--- config.mk ---
export PLATFORM = ihp-sg13g2
export DESIGN_NAME = sample_sequencer
export DESIGN_NICKNAME = d
export VERILOG_FILES = /design/src/rtl/sample_sequencer.sv
export SDC_FILE = /design/constraint.sdc
export NUM_CORES = 1
export LEC_CHECK = 0
export BUFFER_PORTS_ARGS = -buffer_cell sg13g2_buf_4
export CAP_MARGIN = 5
export CORE_MARGIN = 22
export CORE_UTILIZATION = 54
export DETAILED_ROUTE_END_ITERATION = 6
export GPL_TIMING_DRIVEN = 0
export PLACE_DENSITY = 0.83
export SETUP_SLACK_MARGIN = 0.02
export SLEW_MARGIN = 20
export SYNTH_ARGS = -nofsm -noshare
export SYNTH_HDL_FRONTEND = slang
export SYNTH_SLANG_ARGS = --single-unit
--- constraint.sdc ---
create_clock -name clk -period 3 [get_ports clk]
set_clock_uncertainty 0.1 [all_clocks]
set_input_delay 0.15 -clock clk [delete_from_list [all_inputs] [get_ports clk]]
set_output_delay 0.15 -clock clk [all_outputs]
set_load 0.03 [all_outputs]
--- src/rtl/sample_sequencer.sv ---
// sample_sequencer
//   Hands ADC samples to a filter chain one at a time and collects the result.
//   IDLE -> TRIG (one-cycle start pulse) -> WAIT (until filter_done or timeout).
//   A sample arriving while a transaction is still open is dropped and flagged.
// Ports:
//   clk, reset            single clock, synchronous active-high reset
//   adc_data/adc_valid    incoming sample and its one-cycle strobe
//   clear_flags           clears the sticky overrun/timeout flags
//   filt_data/sample_trig sample and start pulse towards the filter chain
//   filt_result/filter_done  result and completion pulse from the chain
//   data_out/data_valid   last accepted result, one-cycle update pulse
//   busy                  high whenever a transaction is open
//   overrun/timeout       sticky error flags
module sample_sequencer #(
  parameter int DATA_SIZE = 24,
  parameter int TIMEOUT   = 255
) (
  input  logic                 clk,
  input  logic                 reset,
  input  logic [DATA_SIZE-1:0] adc_data,
  input  logic                 adc_valid,
  input  logic                 clear_flags,
  output logic [DATA_SIZE-1:0] filt_data,
  output logic                 sample_trig,
  input  logic [DATA_SIZE-1:0] filt_result,
  input  logic                 filter_done,
  output logic [DATA_SIZE-1:0] data_out,
  output logic                 data_valid,
  output logic                 busy,
  output logic                 overrun,
  output logic                 timeout
);

  localparam int CW = $clog2(TIMEOUT + 1);

  typedef enum logic [1:0] {IDLE, TRIG, WAIT} state_e;

  state_e               state_q, state_d;
  logic [CW-1:0]        cnt_q, cnt_d;
  logic [DATA_SIZE-1:0] filt_data_q, filt_data_d;
  logic [DATA_SIZE-1:0] data_out_q, data_out_d;
  logic                 data_valid_q, data_valid_d;
  logic                 overrun_q, overrun_d;
  logic                 timeout_q, timeout_d;

  always_comb begin
    state_d      = state_q;
    cnt_d        = cnt_q;
    filt_data_d  = filt_data_q;
    data_out_d   = data_out_q;
    data_valid_d = 1'b0;
    // Clear first; any set condition below overrides it on the same edge.
    overrun_d    = overrun_q & ~clear_flags;
    timeout_d    = timeout_q & ~clear_flags;

    case (state_q)
      IDLE: begin
        // filter_done is deliberately ignored here.
        if (adc_valid) begin
          filt_data_d = adc_data;
          state_d     = TRIG;
        end
      end
      TRIG: begin
        if (adc_valid) overrun_d = 1'b1;
        cnt_d   = '0;
        state_d = WAIT;
      end
      WAIT: begin
        if (adc_valid) overrun_d = 1'b1;
        // filter_done on the final wait cycle still wins over the timeout.
        if (filter_done) begin
          data_out_d   = filt_result;
          data_valid_d = 1'b1;
          cnt_d        = '0;
          state_d      = IDLE;
        end else if (cnt_q == CW'(TIMEOUT - 1)) begin
          timeout_d = 1'b1;
          cnt_d     = '0;
          state_d   = IDLE;
        end else begin
          cnt_d = cnt_q + CW'(1);
        end
      end
      default: begin
        cnt_d   = '0;
        state_d = IDLE;
      end
    endcase
  end

  always_ff @(posedge clk) begin
    if (reset) begin
      state_q      <= IDLE;
      cnt_q        <= '0;
      filt_data_q  <= '0;
      data_out_q   <= '0;
      data_valid_q <= 1'b0;
      overrun_q    <= 1'b0;
      timeout_q    <= 1'b0;
    end else begin
      state_q      <= state_d;
      cnt_q        <= cnt_d;
      filt_data_q  <= filt_data_d;
      data_out_q   <= data_out_d;
      data_valid_q <= data_valid_d;
      overrun_q    <= overrun_d;
      timeout_q    <= timeout_d;
    end
  end

  assign filt_data   = filt_data_q;
  assign sample_trig = (state_q == TRIG);
  assign data_out    = data_out_q;
  assign data_valid  = data_valid_q;
  assign busy        = (state_q != IDLE);
  assign overrun     = overrun_q;
  assign timeout     = timeout_q;

endmodule

==> results.py, run 1 <==
metrics = {
    "layout": {
        "drive_above_1_share_pct": 25.71,
        "fin_area_um2": 8194,
        "final_common_cell": "buf_4",
        "final_core_util_pct": 95.03,
        "final_cells": 529,
        "fill_cells": 157,
        "nets": 581,
        "num_antenna_cells": 0,
        "area_growth_pct": 67.57,
        "most-common-layout-cells": "buf_4, nand2_1, dfrbpq_1, tiehi",
    },
    "logic_synthesis": {
        "syn_area_per_cell_um2": 17.53,
        "ys_types": 26,
        "synth_seq_area_share_pct": 61.11,
        "yosysTopAreaCellShare_pct": 61.11,
        "yosys_register_bits": 61,
        "netlist.top_cell.by_area": "dfrbpq_1",
        "syn_inst": 279,
        "syn-cell-area_um2": 4890,
        "synth_top_cells_by_area": "dfrbpq_1, nand2_1, a21oi_1",
        "synth_warnings": 1,
        "ys.flop_type": "dfrbpq_1",
    },
    "floorplan": {
        "start_util_pct": 56.71,
        "fp.dieH_um": 139.2,
        "die_area_um2": 19370,
        "rows": 24,
        "fp.dieW_um": 139.2,
        "core_um2": 8622,
        "io_pins": 106,
        "n_tap_cell": 0,
    },
    "setup_path": {
        "cp_common_cell": "buf_8",
        "path_class": "reg2reg",
        "path_max_fanout": 8,
        "worstSetupStartpointType": "flip-flop",
        "path_cells": "nor2b_2 > and2_1 > buf_8 > buf_8 > buf_1 > nand2_1 > a21oi_1",
        "slowest_delay_ns": 0.24,
        "critPathTopFamily": "simple AND/OR/NAND/NOR gates",
        "worstSetupEndpointType": "flip-flop",
        "crit_arrival_ns": 1.52,
        "path_buf_inv": 3,
        "crit_required_ns": 3.08,
        "slowest_stage": "nor2b_2",
    },
    "clock_network": {
        "cts_buffers": 17,
        "cts-resized-gates": 0,
        "clkTransAtPathRegs_ns": 0.03,
        "clockRootBuffer": "buf_4",
        "clk_path_buf_depth": 2,
        "cts_tree": "done",
        "clkSinkCount": 61,
        "post-cts-setup-buffers": 0,
        "cts_max_level": 4,
        "clk_latency_ns": 0.33,
    },
    "route": {
        "drc_errors": 0,
        "initialDrtViolationCount": 350,
        "firstDrtPassIters": 4,
        "viasPerCell": 5.949,
        "ant_nets": 0,
        "wl_um": 17220,
        "post_drt_wl_per_cell_um": 32.54,
        "vias": 3147,
    },
    "job": {
        "drv_cap": 0,
    },
    "sta": {
        "finalSetupTns_ns": 0,
        "slew_violations": 0,
        "hold_ws_ns": 0.09036,
        "finalHoldViolations": 0,
        "tightest_slew_ns": 0.2879,
        "setup_viol_count_final": 0,
        "worst_slack_ns": 1.565,
        "timing.final.crit_share_pct": 47.84,
        "min_period_ns": 1.435,
        "relSlewSlack_pct": 88.52,
        "max_freq_ghz": 0.6968,
        "rsz0062_at_grt": "false",
        "drv_fanout": 1,
    },
    "power_and_ir_drop": {
        "p_switching_uw": 375.2,
        "peakVddDrop_mv": 1.835,
        "p_seq_share_pct": 56.5,
        "power_density_nw_per_um2": 248.3,
        "total_power_mw": 2.035,
        "clkPwrFrac_pct": 31.9,
        "combPwrFrac_pct": 11.6,
        "p_int_mw": 1.660,
        "power.leakage_nw": 128.2,
        "switching_share_pct": 18.44,
    },
    "placed_design": {
        "dp_hpwl_um": 9217,
        "io_buffer_count": 104,
        "gp_congestion": 0.5567,
        "place_area_um2": 6936,
        "pre_cts_slack_ns": 1.719,
        "dpl.cell_count": 457,
    },
    "global_routing": {
        "grt_max_degree": 17,
        "grt_use_total_pct": 12.37,
        "antenna_found_initial": 0,
        "grt_overflow": 0,
        "grt_pass1_vias": 3190,
        "grt_pass1_wl_um": 25420,
    },
    "outcome": {
        "outcome": "finished with violations",
        "violations": "max-fanout violations",
    },
    "min_path": {
        "hold_path_class": "in2reg",
    },
}
worst paths after layout:
| kind | start | to | slack, ns | cells past startpoint |
|---|---|---|---|---|
| setup / recovery | state_q[1]$_SDFFE_PP0P_ | data_out[9]$_SDFFE_PP0P_ | 1.56 | 7 |
| hold / removal | filter_done | data_out[1]$_SDFFE_PP0P_ | 0.09 | 5 |
| setup reg to reg | state_q[1]$_SDFFE_PP0P_ | data_out[9]$_SDFFE_PP0P_ | 1.56 | 7 |
| hold reg to reg | data_out[18]$_SDFFE_PP0P_ | data_out[18]$_SDFFE_PP0P_ | 0.20 | 2 |
tightest hold or removal path: stages:
cell	delay (ns)
buf_4	0.06
and2_1	0.09
buf_8	0.09
nand2_1	0.04
a21oi_1	0.05
routing by layer:
layer | routed length [um] | vias to the layer above | track usage (%)
Metal4 | 1424 | 2 | 1.327
Metal5 | 5 | - | 0
Metal3 | 7004 | 199 | 17.06
Metal1 | - | 1405 | -
Metal2 | 8780 | 1541 | 33.34
Yosys cell counts (2+ instances only):
cell type,number
buf_8,5
dfrbpq_1,61
nand2_2,2
buf_2,4
xnor2_1,4
a21oi_1,52
nor2b_1,2
nand2b_1,2
o21ai_1,3
xor2_1,2
inv_1,4
and2_1,3
buf_1,7
nand3_1,4
nor2_1,5
nor3_1,9
nand2_1,101
what timing repair did:
action                                 in CTS  in global routing
hold buffers                               52                  0
setup endpoints to repair                   0                  0
endpoints found under the hold margin      51                  0
final cells by class:
type / instances / area (um^2) / area share, %
clock inverters: 3 / 16.33 / 0.1993
tie cells: 61 / 442.7 / 5.403
plain buffers: 17 / 219.5 / 2.679
flip-flops and latches: 61 / 2988 / 36.47
inverters: 4 / 21.77 / 0.2657
repair buffers: 170 / 2460 / 30.03
clock buffers: 17 / 391.9 / 4.783
multi-input cells: 196 / 1653 / 20.17
power groups by stage:
stage | registers [mW] | logic [mW] | clock network, mW
final | 1.15 | 0.236 | 0.649
after global routing | 1.15 | 0.249 | 0.673
after CTS | 1.15 | 0.219 | 0.637
after detailed placement | 1.16 | 0.175 | 0
after global placement | 1.16 | 0.166 | 0
after floorplan | 1.18 | 0.0585 | 0
logic make-up (layout without fill, tap and decap cells):
group           after synthesis  in the layout  share of synthesized area (%)
compound gates               56             56                          10.50
other cells                   1             61                         0.1484
buf+inv                      21            211                          4.935
flops                        61             61                          61.11
simple gates                133            133                          21.15
mux                           1              1                         0.3711
xor+xnor                      6              6                          1.781
registers in the layout (all words and copies together) (netlist names):
register,cells
timeout,1
cnt_q,8
overrun,1
filt_data,24
data_valid,1
data_out,24
state_q,2
Note: power is estimated with default switching activity, not from simulation.
==> inputs of run 2 (changes only) <==
- CORE_UTILIZATION: 54 -> 50
- PLACE_DENSITY: 0.83 -> 0.77
- clock period: 3 -> 1.5 ns (I/O delays scaled with it)
==> run 2 against run 1 <==
  * The run still ends with max-fanout violations unresolved
  * Non-clock buffer count grew 19
  * Design area rose by 3.1%
  * Worst hold slack better by 0.10 ns
  * Clock-buffer cell count unchanged
  * Critical path type unchanged
==> results.py, run 2 (synthesis results as in run 1) <==
metrics = {
    "outcome": {
        "violations": "max-fanout violations",
        "outcome": "finished with violations",
    },
    "power_and_ir_drop": {
        "power_density_nw_per_um2": 481.3,
        "peakVddDrop_mv": 7.360,
        "power.leakage_nw": 150.8,
    },
    "min_path": {
        "hold_path_class": "in2reg",
        "holdPathStages": 4,
    },
    "layout": {
        "final_common_cell": "buf_4",
        "area_growth_pct": 72.84,
        "most-common-layout-cells": "buf_4, nand2_1, dlygate4sd3_1",
        "drive_above_1_share_pct": 25.00,
        "fill_cells": 238,
        "num_antenna_cells": 0,
        "final_core_util_pct": 90.89,
        "nets": 600,
    },
    "sta": {
        "worst_slack_ns": 0.07817,
        "finalHoldViolations": 0,
        "tightest_slew_ns": 0.2763,
        "timing.final.crit_share_pct": 94.79,
        "max_freq_ghz": 0.7033,
        "finalSetupTns_ns": 0,
        "min_period_ns": 1.422,
        "drv_fanout": 1,
        "setup_viol_count_final": 0,
        "relSlewSlack_pct": 88.98,
        "slew_violations": 0,
        "rsz0062_at_grt": "false",
    },
    "global_routing": {
        "grt_pass1_wl_um": 21790,
        "antenna_found_initial": 0,
        "grt_overflow": 0,
        "grt_pass1_vias": 2987,
        "grt_max_degree": 17,
        "grt_use_total_pct": 10.09,
    },
    "placed_design": {
        "pre_cts_slack_ns": 0.2340,
        "io_buffer_count": 104,
        "gp_congestion": 0.5632,
        "dp_hpwl_um": 9388,
    },
    "setup_path": {
        "worstSetupStartpointType": "flip-flop",
        "crit_arrival_ns": 1.54,
        "ff2ff_path_depth": 7,
        "path_max_fanout": 6,
        "worstSetupEndpointType": "flip-flop",
        "path_class": "reg2reg",
        "crit_required_ns": 1.61,
    },
    "floorplan": {
        "n_tap_cell": 0,
        "rows": 25,
        "fp.dieH_um": 142.9,
        "start_util_pct": 52.59,
        "io_pins": 106,
        "fp.dieW_um": 142.9,
        "die_area_um2": 20420,
        "core_um2": 9299,
    },
    "clock_network": {
        "clk_latency_ns": 0.33,
        "cts_tree": "done",
        "clockRootBuffer": "buf_4",
        "cts_max_level": 4,
        "clkTransAtPathRegs_ns": 0.04,
        "clkSinkCount": 61,
        "cts_buffers": 17,
        "clk_path_buf_depth": 2,
    },
    "route": {
        "vias": 2884,
        "drc_errors": 0,
        "ant_nets": 0,
        "initialDrtViolationCount": 224,
        "post_drt_wl_per_cell_um": 26.83,
        "firstDrtPassIters": 4,
        "viasPerCell": 5.263,
        "wl_um": 14700,
    },
    "job": {
        "drv_cap": 0,
    },
}
-- run 2: power breakdown --
part,switching (mW),internal [mW]
sequential,0.0242,2.27
clock,0.489,0.809
combinational,0.220,0.253
-- run 2: cell type report --
| cell class | instances | area [um^2] | share of cell area, % |
|---|---|---|---|
| sequential | 61 | 2990 | 35.38 |
| timing repair buffer | 189 | 2716 | 32.14 |
| multi-input combinational | 196 | 1653 | 19.56 |
| tie | 61 | 442.7 | 5.238 |
| clock buffer | 17 | 391.9 | 4.637 |
| buffer | 17 | 219.5 | 2.598 |
| inverter | 4 | 21.77 | 0.2576 |
| clock inverter | 3 | 16.33 | 0.1932 |
-- run 2: critical path, stage by stage, from the launching register on --
cell           delay, ns
dfrbpq_2            0.20
nor2b_2             0.17
and2_1              0.14
buf_8               0.09
buf_8               0.07
nand2_1             0.07
a21oi_1             0.07
dlygate4sd3_1       0.39
-- run 2: final timing paths --
kind | start | endpoint | slack, ns
setup / recovery | state_q[1]$_SDFFE_PP0P_ | data_out[6]$_SDFFE_PP0P_ | 0.08
hold / removal | adc_data[13] | filt_data[13]$_SDFFE_PP0P_ | 0.19
setup reg to reg | state_q[1]$_SDFFE_PP0P_ | data_out[6]$_SDFFE_PP0P_ | 0.08
hold reg to reg | data_out[11]$_SDFFE_PP0P_ | data_out[11]$_SDFFE_PP0P_ | 0.20
-- run 2: timing repair --
item                                    CTS  global route
endpoints found under the hold margin    52             0
endpoints found under the setup margin    0             4
gates resized for setup                   0             1
hold buffers                             65             0
setup buffers                             0             6
-- run 2: through the flow --
| stage | power, mW | cell area [um^2] | hold WS, ns | instances |
|---|---|---|---|---|
| 2_1_floorplan | 2.475 | 5325 | 0.08076 | 339 |
| 3_3_place_gp | 2.649 | 6835 | 0.1448 | 443 |
| 3_5_place_dp | 2.664 | 6936 | 0.1488 | 457 |
| 4_1_cts | 4.022 | 8406 | 0.1812 | 542 |
| 5_1_grt | 4.163 | 8451 | 0.1726 | 548 |
| 6_report | 4.068 | 8451 | 0.1917 | 548 |
-- run 2: metal layers --
| metal | wire length [um] | vias to the layer above | global-route usage, % | share of wire [%] |
|---|---|---|---|---|
| Metal5 | 0 | - | 0 | 0 |
| Metal1 | - | 1442 | - | - |
| Metal3 | 5934 | 95 | 14.14 | 40 |
| Metal2 | 8139 | 1347 | 27.93 | 55 |
| Metal4 | 630 | 0 | 0.04683 | 4.3 |
==> inputs of run 3 (changes only) <==
- CORE_ASPECT_RATIO: unset -> 0.8
==> run 3 against run 2 <==
  * The flow still finishes with violations (max-fanout violations)
  * Final cell count is 0.36% lower
  * Sequential power hardly changed
  * Routed wire length down 5.2%
  * Sequential share of layout area up 0.078 points
  * Clock power about the same
  * Global-route usage fell by 0.57 points
  * Register-to-register slack gained 0.03 ns
  * Largest power group unchanged
  * Worst hold slack improved by 0.0018 ns
  * Die area rose by 0.27%
  * Core utilization decreased by 3.1 points
  * Power is 0.60% lower
  * Via count down 3.7%
==> results.py, run 3 (synthesis results as in run 1) <==
metrics = {
    "setup_path": {
        "worstSetupEndpointType": "flip-flop",
        "worstSetupStartpointType": "flip-flop",
        "critPathTopFamily": "simple AND/OR/NAND/NOR gates",
        "path_buf_inv": 1,
        "path_max_fanout": 4,
        "crit_arrival_ns": 1.49,
        "crit_required_ns": 1.61,
        "slowest_delay_ns": 0.38,
        "slowest_stage": "dlygate4sd3_1",
        "path_class": "reg2reg",
        "path_cells": "nand3_1 > or4_1 > o21ai_1 > dlygate4sd3_1 > nor2b_1",
    },
    "clock_network": {
        "clk_path_buf_depth": 2,
        "clkSinkCount": 61,
        "clkTransAtPathRegs_ns": 0.03,
        "cts_buffers": 17,
        "cts_tree": "done",
        "cts_max_level": 4,
        "clockRootBuffer": "buf_4",
        "clk_latency_ns": 0.33,
    },
    "sta": {
        "max_freq_ghz": 0.7200,
        "rsz0062_at_grt": "true",
        "slew_violations": 0,
        "finalHoldViolations": 0,
        "tightest_slew_ns": 0.3073,
        "drv_fanout": 1,
        "relSlewSlack_pct": 87.75,
        "timing.final.crit_share_pct": 92.60,
        "setup_viol_count_final": 0,
        "hold_ws_ns": 0.1935,
        "min_period_ns": 1.389,
        "finalSetupTns_ns": 0,
    },
    "route": {
        "wl_metal2_um": 7942,
        "ant_nets": 0,
        "post_drt_wl_per_cell_um": 25.53,
        "vias": 2777,
        "highest_layer": "Metal4",
        "viasPerCell": 5.086,
        "initialDrtViolationCount": 167,
        "drc_errors": 0,
        "wl_um": 13940,
        "wl_metal4_um": 346,
        "metal3_length_um": 5649,
        "firstDrtPassIters": 4,
    },
    "floorplan": {
        "fp.dieH_um": 132.5,
        "core_um2": 9598,
        "rows": 23,
        "io_pins": 106,
        "die_area_um2": 20470,
        "fp.dieW_um": 154.6,
        "start_util_pct": 50.95,
        "n_tap_cell": 0,
    },
    "layout": {
        "multiInputGateArea_um2": 1653,
        "drive_above_1_share_pct": 25.09,
        "fill_cells": 292,
        "num_antenna_cells": 0,
        "final_common_cell": "buf_4",
        "nets": 598,
        "fin_area_um2": 8428,
        "area_growth_pct": 72.36,
        "seq_area_um2": 2988,
        "most-common-layout-cells": "buf_4, nand2_1, dlygate4sd3_1",
        "final_cells": 546,
    },
    "global_routing": {
        "grt_pass1_vias": 2932,
        "grt_max_degree": 17,
        "grt_overflow": 0,
        "grt_use_total_pct": 9.521,
        "grt_pass1_wl_um": 21090,
        "antenna_found_initial": 0,
    },
    "placed_design": {
        "dp_hpwl_um": 9089,
        "place_area_um2": 6936,
        "gp_congestion": 0.5573,
        "io_buffer_count": 104,
        "dpl.cell_count": 457,
    },
    "power_and_ir_drop": {
        "total_power_mw": 4.044,
        "power_density_nw_per_um2": 479.8,
        "peakVddDrop_mv": 6.891,
        "power.leakage_nw": 163.7,
    },
    "outcome": {
        "violations": "max-fanout violations",
        "outcome": "finished with violations",
    },
    "job": {
        "drv_cap": 0,
    },
    "min_path": {
        "hold_path_class": "in2reg",
    },
}
==> run 3: cell types whose count changed in the layout (fill, tap and decap cells not counted), sizes merged <==
cell,change
buf,-1
dlygate4sd3,-1
==> run 3: worst paths after layout <==
kind / from / end / slack, ns / cells past startpoint
max: cnt_q[4]$_SDFFE_PP0N_ / timeout$_SDFF_PP0_ / 0.11 / 5
min: adc_data[10] / filt_data[10]$_SDFFE_PP0P_ / 0.19 / 4
max reg2reg: cnt_q[4]$_SDFFE_PP0N_ / timeout$_SDFF_PP0_ / 0.11 / 5
min reg2reg: data_out[0]$_SDFFE_PP0P_ / data_out[0]$_SDFFE_PP0P_ / 0.20 / 2
==> run 3: metrics by stage <==
step           util (%)  worst slack, ns
2_1_floorplan         -           0.5258
3_3_place_gp      71.21           0.4157
3_5_place_dp      72.27           0.2361
4_1_cts           87.41          0.06882
5_1_grt           87.81         0.007893
6_report          87.81           0.1110
==> run 3: power breakdown <==
part / internal (mW) / switching [mW]
Sequential: 2.27 / 0.0240
Clock: 0.808 / 0.468
Combinational: 0.255 / 0.216
Total: 3.34 / 0.708
==> run 3: cell type report <==
cell class                 instances  area share [%]
sequential                        61           35.46
timing repair buffer             187           31.97
multi-input combinational        196           19.61
tie                               61           5.253
clock buffer                      17           4.650
buffer                            17           2.605
inverter                           4          0.2583
clock inverter                     3          0.1938
==> run 3: repair_timing <==
item,4_1_cts,5_1_grt
gates resized for setup,0,0
hold endpoints to repair,52,0
hold buffers,64,0
setup buffers,0,5
setup endpoints to repair,0,5
==> run 3: layer usage <==
| layer | track usage [%] | vias to the layer above |
|---|---|---|
| Metal5 | 0 | - |
| Metal3 | 13.51 | 50 |
| Metal4 | 0.1353 | 0 |
| Metal2 | 26.04 | 1294 |
| Metal1 | - | 1433 |
==> run 3: worst register-to-register path, stage by stage, from the launching register on <==
cell and delay [ns]:
dfrbpq_1 0.21, nand3_1 0.16, or4_1 0.24, o21ai_1 0.09, dlygate4sd3_1 0.38, nor2b_1 0.09
